<file path="config.mk">
export PLATFORM = ihp-sg13g2
export DESIGN_NAME = fifo_frame_arb
export DESIGN_NICKNAME = d
export VERILOG_FILES = /design/src/rtl/fifo_frame_arb.sv
export SDC_FILE = /design/constraint.sdc
export NUM_CORES = 1
export LEC_CHECK = 0
export ABC_AREA = 1
export BUFFER_PORTS_ARGS = -buffer_cell sg13g2_buf_4
export CORE_MARGIN = 25
export CORE_UTILIZATION = 30
export CTS_CLUSTER_DIAMETER = 80
export DETAILED_ROUTE_END_ITERATION = 6
export GPL_ROUTABILITY_DRIVEN = 1
export SETUP_SLACK_MARGIN = 0.5
export SLEW_MARGIN = 0
export SYNTH_ARGS = -nofsm -noshare
export SYNTH_HDL_FRONTEND = slang
export SYNTH_SLANG_ARGS = --single-unit
</file>
<file path="constraint.sdc">
create_clock -name clk -period 1.7 [get_ports clk]
set_input_delay 0.085 -clock clk [delete_from_list [all_inputs] [get_ports clk]]
set_output_delay 0.085 -clock clk [all_outputs]
set_load 0.02 [all_outputs]
</file>
<file path="src/rtl/fifo_frame_arb.sv">
// fifo_frame_arb: round-robin frame arbiter between two sample channels feeding a FIFO write port.
// Also tracks FIFO occupancy so a frame is only granted when the FIFO has room for all of it.
module fifo_frame_arb #(
    parameter int DATA_WIDTH  = 16,
    parameter int DEPTH_WIDTH = 10,
    parameter int FRAME_LEN   = 256
) (
    input  logic                  clk,
    input  logic                  rst_n,
    input  logic                  enable,
    input  logic [1:0]            req_valid,
    input  logic [DATA_WIDTH-1:0] req_data0,
    input  logic [DATA_WIDTH-1:0] req_data1,
    output logic [1:0]            req_ready,
    input  logic                  fifo_wr_vld,
    output logic                  fifo_wr_en,
    output logic [DATA_WIDTH-1:0] fifo_wr_data,
    input  logic                  fifo_rd_pop,
    output logic                  grant_ch,
    output logic                  busy,
    output logic                  frame_start,
    output logic                  frame_done,
    output logic [DEPTH_WIDTH:0]  occupancy,
    output logic                  err_underflow
);
    typedef enum logic [1:0] {IDLE, XFER, DONE} state_t;

    localparam logic [DEPTH_WIDTH+1:0] DEPTH = (DEPTH_WIDTH+2)'(2**DEPTH_WIDTH);
    localparam logic [DEPTH_WIDTH+1:0] FLEN  = (DEPTH_WIDTH+2)'(FRAME_LEN);
    localparam logic [DEPTH_WIDTH-1:0] LAST  = DEPTH_WIDTH'(FRAME_LEN-1);

    state_t                 state, state_nxt;
    logic                   last_grant;
    logic                   first;
    logic                   beat;
    logic                   last_beat;
    logic                   can_start;
    logic                   pick;
    logic [DEPTH_WIDTH-1:0] beat_cnt;
    logic [DEPTH_WIDTH+1:0] space;

    assign space     = DEPTH - {1'b0, occupancy};
    assign can_start = enable && (|req_valid) && (space >= FLEN);
    assign pick      = (&req_valid) ? ~last_grant : req_valid[1];

    // State register
    always_ff @(posedge clk or negedge rst_n) begin
        if (!rst_n) state <= IDLE;
        else        state <= state_nxt;
    end

    // Next-state: start when a full frame fits, finish on the last beat, DONE lasts one cycle
    always_comb begin
        state_nxt = state;
        case (state)
            IDLE:    if (can_start) state_nxt = XFER;
            XFER:    if (last_beat) state_nxt = DONE;
            default: state_nxt = IDLE;
        endcase
    end

    // Outputs: handshake and write port are combinational on the granted channel
    always_comb begin
        beat         = (state == XFER) && req_valid[grant_ch] && fifo_wr_vld;
        last_beat    = beat && (beat_cnt == LAST);
        req_ready    = (state == XFER && fifo_wr_vld) ? (grant_ch ? 2'b10 : 2'b01) : 2'b00;
        fifo_wr_en   = beat;
        fifo_wr_data = grant_ch ? req_data1 : req_data0;
        busy         = state != IDLE;
        frame_done   = state == DONE;
        frame_start  = first;
    end

    // Grant, round-robin history, beat count and first-cycle flag
    always_ff @(posedge clk or negedge rst_n) begin
        if (!rst_n) begin
            grant_ch   <= 1'b0;
            last_grant <= 1'b1;
            beat_cnt   <= '0;
            first      <= 1'b0;
        end else begin
            first <= (state == IDLE) && can_start;
            if (state == IDLE && can_start) begin
                grant_ch <= pick;
                beat_cnt <= '0;
            end else if (beat) begin
                beat_cnt <= beat_cnt + 1'b1;
            end
            if (state == DONE) last_grant <= grant_ch;
        end
    end

    // Occupancy follows writes and pops; a pop from empty is flagged and ignored
    always_ff @(posedge clk or negedge rst_n) begin
        if (!rst_n) begin
            occupancy     <= '0;
            err_underflow <= 1'b0;
        end else if (beat && !fifo_rd_pop) begin
            occupancy <= occupancy + 1'b1;
        end else if (fifo_rd_pop && !beat) begin
            if (occupancy == '0) err_underflow <= 1'b1;
            else                 occupancy     <= occupancy - 1'b1;
        end
    end
endmodule

</file>
# Word level (Yosys, flattened, before mapping)
# Index checks and enable logic that the tools add are counted.
# word_totals
reg_bits,27
latch_bits,0
ram_bits,0
mem_bits_ro,0
input_bits,39
output_inout_bits,35
memories,0
# op_classes
n_addsub,4
mul,0
n_div,0
magnitude_cmp,2
eq_ne,6
shift,0
muxes,14
n_bitwise,2
reduce_logical,21
# ops
op,n
$mux W11,3
$mux W10,2
$mux W16,1
$ge A12 B9 Y1 const B,1
$sub A11 B11 Y12 const A,1
$add A11 B1 Y11 const B,1
$logic_not A11 Y1,1
$sub A11 B1 Y11 const B,1
$add A10 B1 Y10 const B,1
$eq A10 B8 Y1 const B,1
$logic_and A1 B1 Y1,9
$mux W2,4
$ne A2 B2 Y1 const B,3
$reduce_and A2 Y1,3
$reduce_bool A2 Y1,3
$pmux W2 S2,1
$mux W1,3
$reduce_and A3 Y1,1
$eq A2 B1 Y1 const B,1
$eq A2 B2 Y1 const B,1
$logic_not A1 Y1,2
$logic_not A2 Y1,1
$lt A1 B2 Y1 const B,1
$not A1 Y1,2
$reduce_or A2 Y1,1

# Longest topological paths before layout
# Gate-level depths: netlist of the first run.
# logic_depth
depth_word,8
mapped_depth,18

# Least setup slack after synthesis of the first run
# OpenSTA, ideal clock, no wires.
# synth_timing
path_kind,reg-to-reg
startpoint,register grant_ch
endpoint,register occupancy[9]
arrival_time_ns,1.452
required_ns,1.580
slack_ns,0.128
path_stages_with_launch,15
period_less_slack_ns,1.572
path_cell_list,dfrbpq_1 > buf_8 > nand4_1 > nand2_2 > nand2_2 > xnor2_1 > inv_1 > nor2_1 > nand2_1 > nand2_1 > nand3_1 > nand2_1 > nand2b_1 > nand3_1 > nand2_1
# synth_between
elab_chain_cells,8
elab_cells_between_ends,11
cone_classes,1 x eq/ne; 3 x mux; 7 x reduce/logical
# synth_lines
element,line,source
"start, declared",19,"output logic grant_ch,"
"start signal, assigned",84,grant_ch <= pick;
$mux W1 (implied by the code) (*) (2 in series),64,beat = (state == XFER) && req_valid[grant_ch] && fifo_wr_vld;
$logic_and A1 B1 Y1 (*) (2 in series),64,
net fifo_wr_en,16,"output logic fifo_wr_en,"
$logic_not A1 Y1,100,end else if (fifo_rd_pop && !beat) begin
$logic_and A1 B1 Y1,100,
$reduce_bool A2 Y1 (no source line),--,
$reduce_and A2 Y1 (no source line),--,
"end signal, assigned",99,occupancy <= occupancy + 1'b1;
"end signal, assigned",102,else occupancy <= occupancy - 1'b1;
"end, declared",23,"output logic [DEPTH_WIDTH:0] occupancy,"
# The timed path passes the listed nets; every way through them passes the cells marked *. The select of a mux whose other input is x is not followed.
# A chain may end at the register's enable or synchronous reset.

# Worst setup path in the final report of the first run
# layout_timing
startpoint,register state[1]
endpoint,register occupancy[1]
# layout_between
elab_chain_cells,7
elab_cells_between_ends,10
cone_classes,2 x eq/ne; 1 x mux; 7 x reduce/logical
# layout_lines
element,line,source
"start, declared",32,"state_t state, state_nxt;"
"start signal, assigned",49,else state <= state_nxt;
$eq A2 B1 Y1 (*),64,
$logic_and A1 B1 Y1 (*) (2 in series),64,
$logic_not A1 Y1,100,
$logic_and A1 B1 Y1,100,
$reduce_bool A2 Y1 (no source line),--,
$reduce_and A2 Y1 (no source line),--,
# Mark *: on every way between the ends. The rest lies on a longest branch, timed or not.

==> results.toml, run 1 <==
[run_status]
status = "complete, but fails checks"
violations = "setup timing"

[place]
dp.final_hpwl_mm = 7.014
dp_slack_ps = 93.72
dp.cells = 318
portBuffers = 73
globalplace.congestion = 0.6207

[timing]
skew_ps = 5.634
drv_slew = 0
setup_viol = 2
hold_violations = 0
tightest_slew_ps = 218.1
setup_slack_ps = -35.73
fmax_ghz = 0.5761
finalSetupTns_ps = -68.57
rsz0062_at_grt = "yes"
slew_headroom = 0.9130
holdWs_ps = 98.65
min_period_ps = 1736
drv_fanout = 0
period_share = 1.021

[worst_setup_path]
worstSetupPathType = "register to register"
critPathLaunchType = "register"
endpoint_kind = "register"
rr_worst_depth = 16
arrival_ps = 1810
crit_required_ps = 1780
crit_path_max_fanout = 4

[route]
vias_per_cell = 5.499
top_layer_used = "Metal4"
drcViolationCount = 0
wl_metal3_mm = 4.756
wirelength_mm = 10.57
first_pass_iters = 4
final_antenna_net_count = 0
dr_wl_metal4_um = 699
drtIter0Drc = 130
via_count = 2315
wl_metal2_mm = 5.112
wl_per_cell_um = 25.10

[power_and_ir_drop]
pwr_density_cell_nw_per_um2 = 636.4
power.leakage_uw = 0.3644
totalPowerFinal_uw = 3508
power_frac_clock = 0.072
seq_power_share = 0.368
peakVddDrop_v = 0.006003
p_int_uw = 2231
combPwrFrac = 0.560
p_sw_frac = 0.3639
power.switching_uw = 1277

[global_routing]
first_global_vias = 2201
antenna_found_initial = 0
grt_max_degree = 9
grt_first_pass_wirelength_mm = 14.90
grt-ovfl-total = 0
grt_usage = 0.05547

[synthesis]
yosysSeqAreaShare = 0.4012
avgSynthCellArea_sq_um = 13.97
netlist_instances = 236
yosys_register_bits = 27
yosysWarnings = 1
synthesis.nets = 275
yosysUniqueCellTypes = 26
netlist_area_sq_um = 3297

[clock_network]
cts_buffers = 5
cts_hold_buf = 0
cts_max_level = 2
clk_latency_ps = 200
clk_pin_slew_ps = 50
cts_tree = "done"
clockBufferDepth = 2
cts_num_sinks = 27
clockRootBuffer = "buf_4"

[job]
max_cap_viol_count = 0

[layout]
diodes = 0
fin_cells = 421
final_cell_mix = "buf_1 (85), buf_4 (79), nand2_1 (25)"
syn2layout_area_growth_pct = 67.20
final_common_cell = "buf_1"
drive_above_1_share = 0.4086
final_nets = 461

[floorplanning]
tap_cells = 0
core_sq_um = 10630
die-area_sq_um = 23970
die_x_um = 154.8
std_cell_rows = 27
fp.dieH_um = 154.8
initial_core_util = 0.3101
io_pins = 74

[worst_hold_path]
min_path_type = "input port to asynchronous set/reset pin"
cell usage after synthesis, drive strengths merged:
master | count | share of area
a21o | 1 | 0.0039
a21oi | 8 | 0.022
a22oi | 1 | 0.0033
buf | 5 | 0.021
dfrbpq | 27 | 0.40
inv | 31 | 0.056
mux2 | 16 | 0.088
nand2 | 45 | 0.11
nand2b | 7 | 0.019
nand3 | 20 | 0.055
nand3b | 2 | 0.0077
nand4 | 6 | 0.020
nor2 | 30 | 0.072
nor2b | 4 | 0.013
nor3 | 14 | 0.041
o21ai | 9 | 0.025
or2 | 1 | 0.0028
xnor2 | 7 | 0.031
xor2 | 2 | 0.0088
stage by stage:
stage | instance area [sq um] | util
2_1_floorplan | 3309 | -
3_3_place_gp | 4402 | 0.4141
3_5_place_dp | 4402 | 0.4141
4_1_cts | 5169 | 0.4863
5_1_grt | 5512 | 0.5185
6_report | 5512 | 0.5185
routing by layer:
layer | vias to the layer above | GRT usage
Metal1 | 1168 | -
Metal5 | - | 0
Metal4 | 0 | 0.001907
Metal2 | 1037 | 0.1381
Metal3 | 110 | 0.08780
registers in the layout, indices dropped and copies added, names as in the netlist:
| name | flops |
|---|---|
| last_grant | 1 |
| beat_cnt | 10 |
| state | 2 |
| err_underflow | 1 |
| frame_start | 1 |
| occupancy | 11 |
| grant_ch | 1 |
path summary, 6_finish.rpt:
kind | from | endpoint | slack, ps
min | rst_n | beat_cnt[0] | 100
max in group asynchronous | rst_n | beat_cnt[3] | 1170
max | state[1] | occupancy[1] | -40
max reg2reg | state[1] | occupancy[1] | -40
min reg2reg | err_underflow | err_underflow | 320
min in group clk | req_valid[0] | grant_ch | 150
power by group through the flow:
stage / clock network, uW / logic, uW / registers, uW
after floorplan: 0 / 882 / 1320
after CTS: 256 / 1750 / 1290
after global placement: 0 / 1470 / 1280
after detailed placement: 0 / 1470 / 1290
final: 252 / 1960 / 1290
after global routing: 284 / 2130 / 1310
critical path, stage by stage (launching register included):
cell and delay, ps:
dfrbpq_1 210, nor2_2 110, buf_1 90, nand4_1 130, nand2_2 80, nand2_2 110, buf_8 110, nand2_2 30
nand3_1 150, buf_2 130, buf_2 70, buf_1 70, buf_1 80, buf_1 80, buf_1 70, nand3b_1 40
o21ai_1 50
timing repair:
| action | 4_1_cts | 5_1_grt |
|---|---|---|
| setup endpoints to repair | 34 | 34 |
| resized for setup | 29 | 45 |
| setup buffers | 77 | 20 |
| pin swaps | 24 | 21 |
logic make-up after synthesis:
| family | count (synthesis) | share of synthesized area |
|---|---|---|
| simple gates | 129 | 0.3401 |
| buf+inv | 36 | 0.07705 |
| compound gates | 19 | 0.05392 |
| flops | 27 | 0.4012 |
| mux | 16 | 0.08806 |
| xor+xnor | 9 | 0.03963 |
cell type report:
type | count | area [sq um]
Clock buffer | 5 | 72.58
Clock inverter | 1 | 5.443
Fill cell | 594 | 5118
Inverter | 31 | 192.3
Multi-Input combinational cell | 173 | 1885
Sequential cell | 27 | 1337
Timing Repair Buffer | 184 | 2019
(Power assumes the default switching activity.)
==> inputs of run 2 (changes only) <==
BUFFER_PORTS_ARGS = default   (was -buffer_cell sg13g2_buf_4)
DONT_BUFFER_PORTS = 1   (was default)
==> results.toml, run 2 (same netlist as run 1, synthesis figures left out) <==
[place]
portBuffers = 0
dp.final_hpwl_mm = 6.260
globalplace.congestion = 0.6336
placed_cell_area_sq_um = 3353

[route]
via_count = 1861
drtIter0Drc = 96
vias_per_cell = 6.042
wirelength_mm = 8.777
final_antenna_net_count = 0
drcViolationCount = 0
first_pass_iters = 4
wl_per_cell_um = 28.50

[timing]
setup_slack_ps = -46.26
slew_headroom = 0.8796
drv_fanout = 0
tightest_slew_ps = 301.8
min_period_ps = 1746
finalSetupTns_ps = -92.63
fmax_ghz = 0.5727
drv_slew = 0
hold_violations = 0
period_share = 1.027
setup_viol = 3
rsz0062_at_grt = "yes"
skew_ps = 8.180

[power_and_ir_drop]
pwr_density_cell_nw_per_um2 = 728.5
peakVddDrop_v = 0.006773
totalPowerFinal_uw = 2936
power.leakage_uw = 0.4350

[worst_setup_path]
worstSetupPathType = "register to register"
endpoint_kind = "register"
crit_required_ps = 1790
crit_path_max_fanout = 2
critPathLaunchType = "register"
arrival_ps = 1830

[layout]
multi_input_comb_area_sq_um = 1807
fin_util = 0.3791
top_register = "occupancy"
final_cell_mix = "buf_1 (57), nand2_1 (27), inv_1 (22), dfrbpq_1 (22), nor2_1 (21)"
diodes = 0
fillers = 666
syn2layout_area_growth_pct = 22.23
seqCellArea_sq_um = 1332
fin_area_sq_um = 4030
drive_above_1_share = 0.2240
largest_reg_flops = 11
largest_registers = "occupancy: 11 flops, beat_cnt: 10 flops, state: 2 flops"
final_nets = 348
final_common_cell = "buf_1"

[global_routing]
grt-ovfl-total = 0
antenna_found_initial = 0
grt_max_degree = 21
grtUsagemetal3 = 0.07989
busiest_layer = "Metal2"
grt_use_metal2 = 0.1121
first_global_vias = 1775
grt_first_pass_wirelength_mm = 12.53
grt_use_metal4 = 0.002288
grt_usage = 0.04765

[floorplanning]
std_cell_rows = 27
fp.dieH_um = 154.8
initial_core_util = 0.3101
core_sq_um = 10630
die_x_um = 154.8
io_pins = 74
die-area_sq_um = 23970
tap_cells = 0

[job]
max_cap_viol_count = 0

[clock_network]
cts_max_level = 2
cts_tree = "done"
clk_latency_ps = 200
clockBufferDepth = 2
clk_pin_slew_ps = 60
cts_num_sinks = 27
cts_buffers = 5
clockRootBuffer = "buf_4"

[run_status]
status = "complete, but fails checks"
violations = "setup timing"

[worst_hold_path]
min_path_type = "input port to register"
run 2: per-layer routing:
layer | vias up | routed length, um
Metal5 | - | 0
Metal4 | 0 | 419
Metal3 | 80 | 4297
Metal2 | 848 | 4060
Metal1 | 933 | -
run 2: through the flow:
step	hold WS [ps]	instances	setup slack, ps
after floorplan	182.0	236	161.0
after global placement	197.6	246	110.5
after detailed placement	197.6	246	29.98
after CTS	35.68	300	142.8
after global routing	37.49	308	-164.7
final	40.78	308	-46.26
run 2: worst max-delay path, cell delays in order, from the launching register on:
cell and delay [ps]:
dfrbpq_2 210, inv_4 30, nor2_2 60, buf_1 80, buf_1 70, buf_1 70, buf_1 60, buf_1 60
buf_1 70, buf_1 70, buf_1 70, buf_1 70, buf_1 70, buf_1 70, buf_2 70, buf_1 60
buf_1 80, buf_1 80, buf_1 80, buf_1 70, buf_1 60, o21ai_1 50, nand2b_1 40
run 2: timing repair:
action	4_1_cts	5_1_grt
endpoints found under the setup margin	23	26
hold buffers	2	0
resized for setup	22	21
hold endpoints to repair	20	0
cloned	0	0
setup buffers	46	5
pin swaps	12	10
run 2: power breakdown:
part           switching [uW]  total (uW)  internal, uW
clock                     149         261           111
sequential                156        1300          1140
combinational             811        1380           565
run 2: final cells by class:
| cell class | instances | share of cell area |
|---|---|---|
| clock inverter | 1 | 0.001351 |
| sequential | 27 | 0.3305 |
| timing repair buffer | 71 | 0.1535 |
| clock buffer | 5 | 0.01801 |
| multi-input combinational | 173 | 0.4484 |
| inverter | 31 | 0.04818 |
run 2: final timing paths:
path	slack [ps]	startpoint	depth (start not counted)	endpoint
max	-50	state[0]	22	state[0]
min	40	req_valid[0]	3	grant_ch
max reg2reg	-50	state[0]	22	state[0]
min reg2reg	320	last_grant	2	last_grant
max in group asynchronous	800	rst_n	3	beat_cnt[8]
min in group asynchronous	550	rst_n	1	beat_cnt[3]
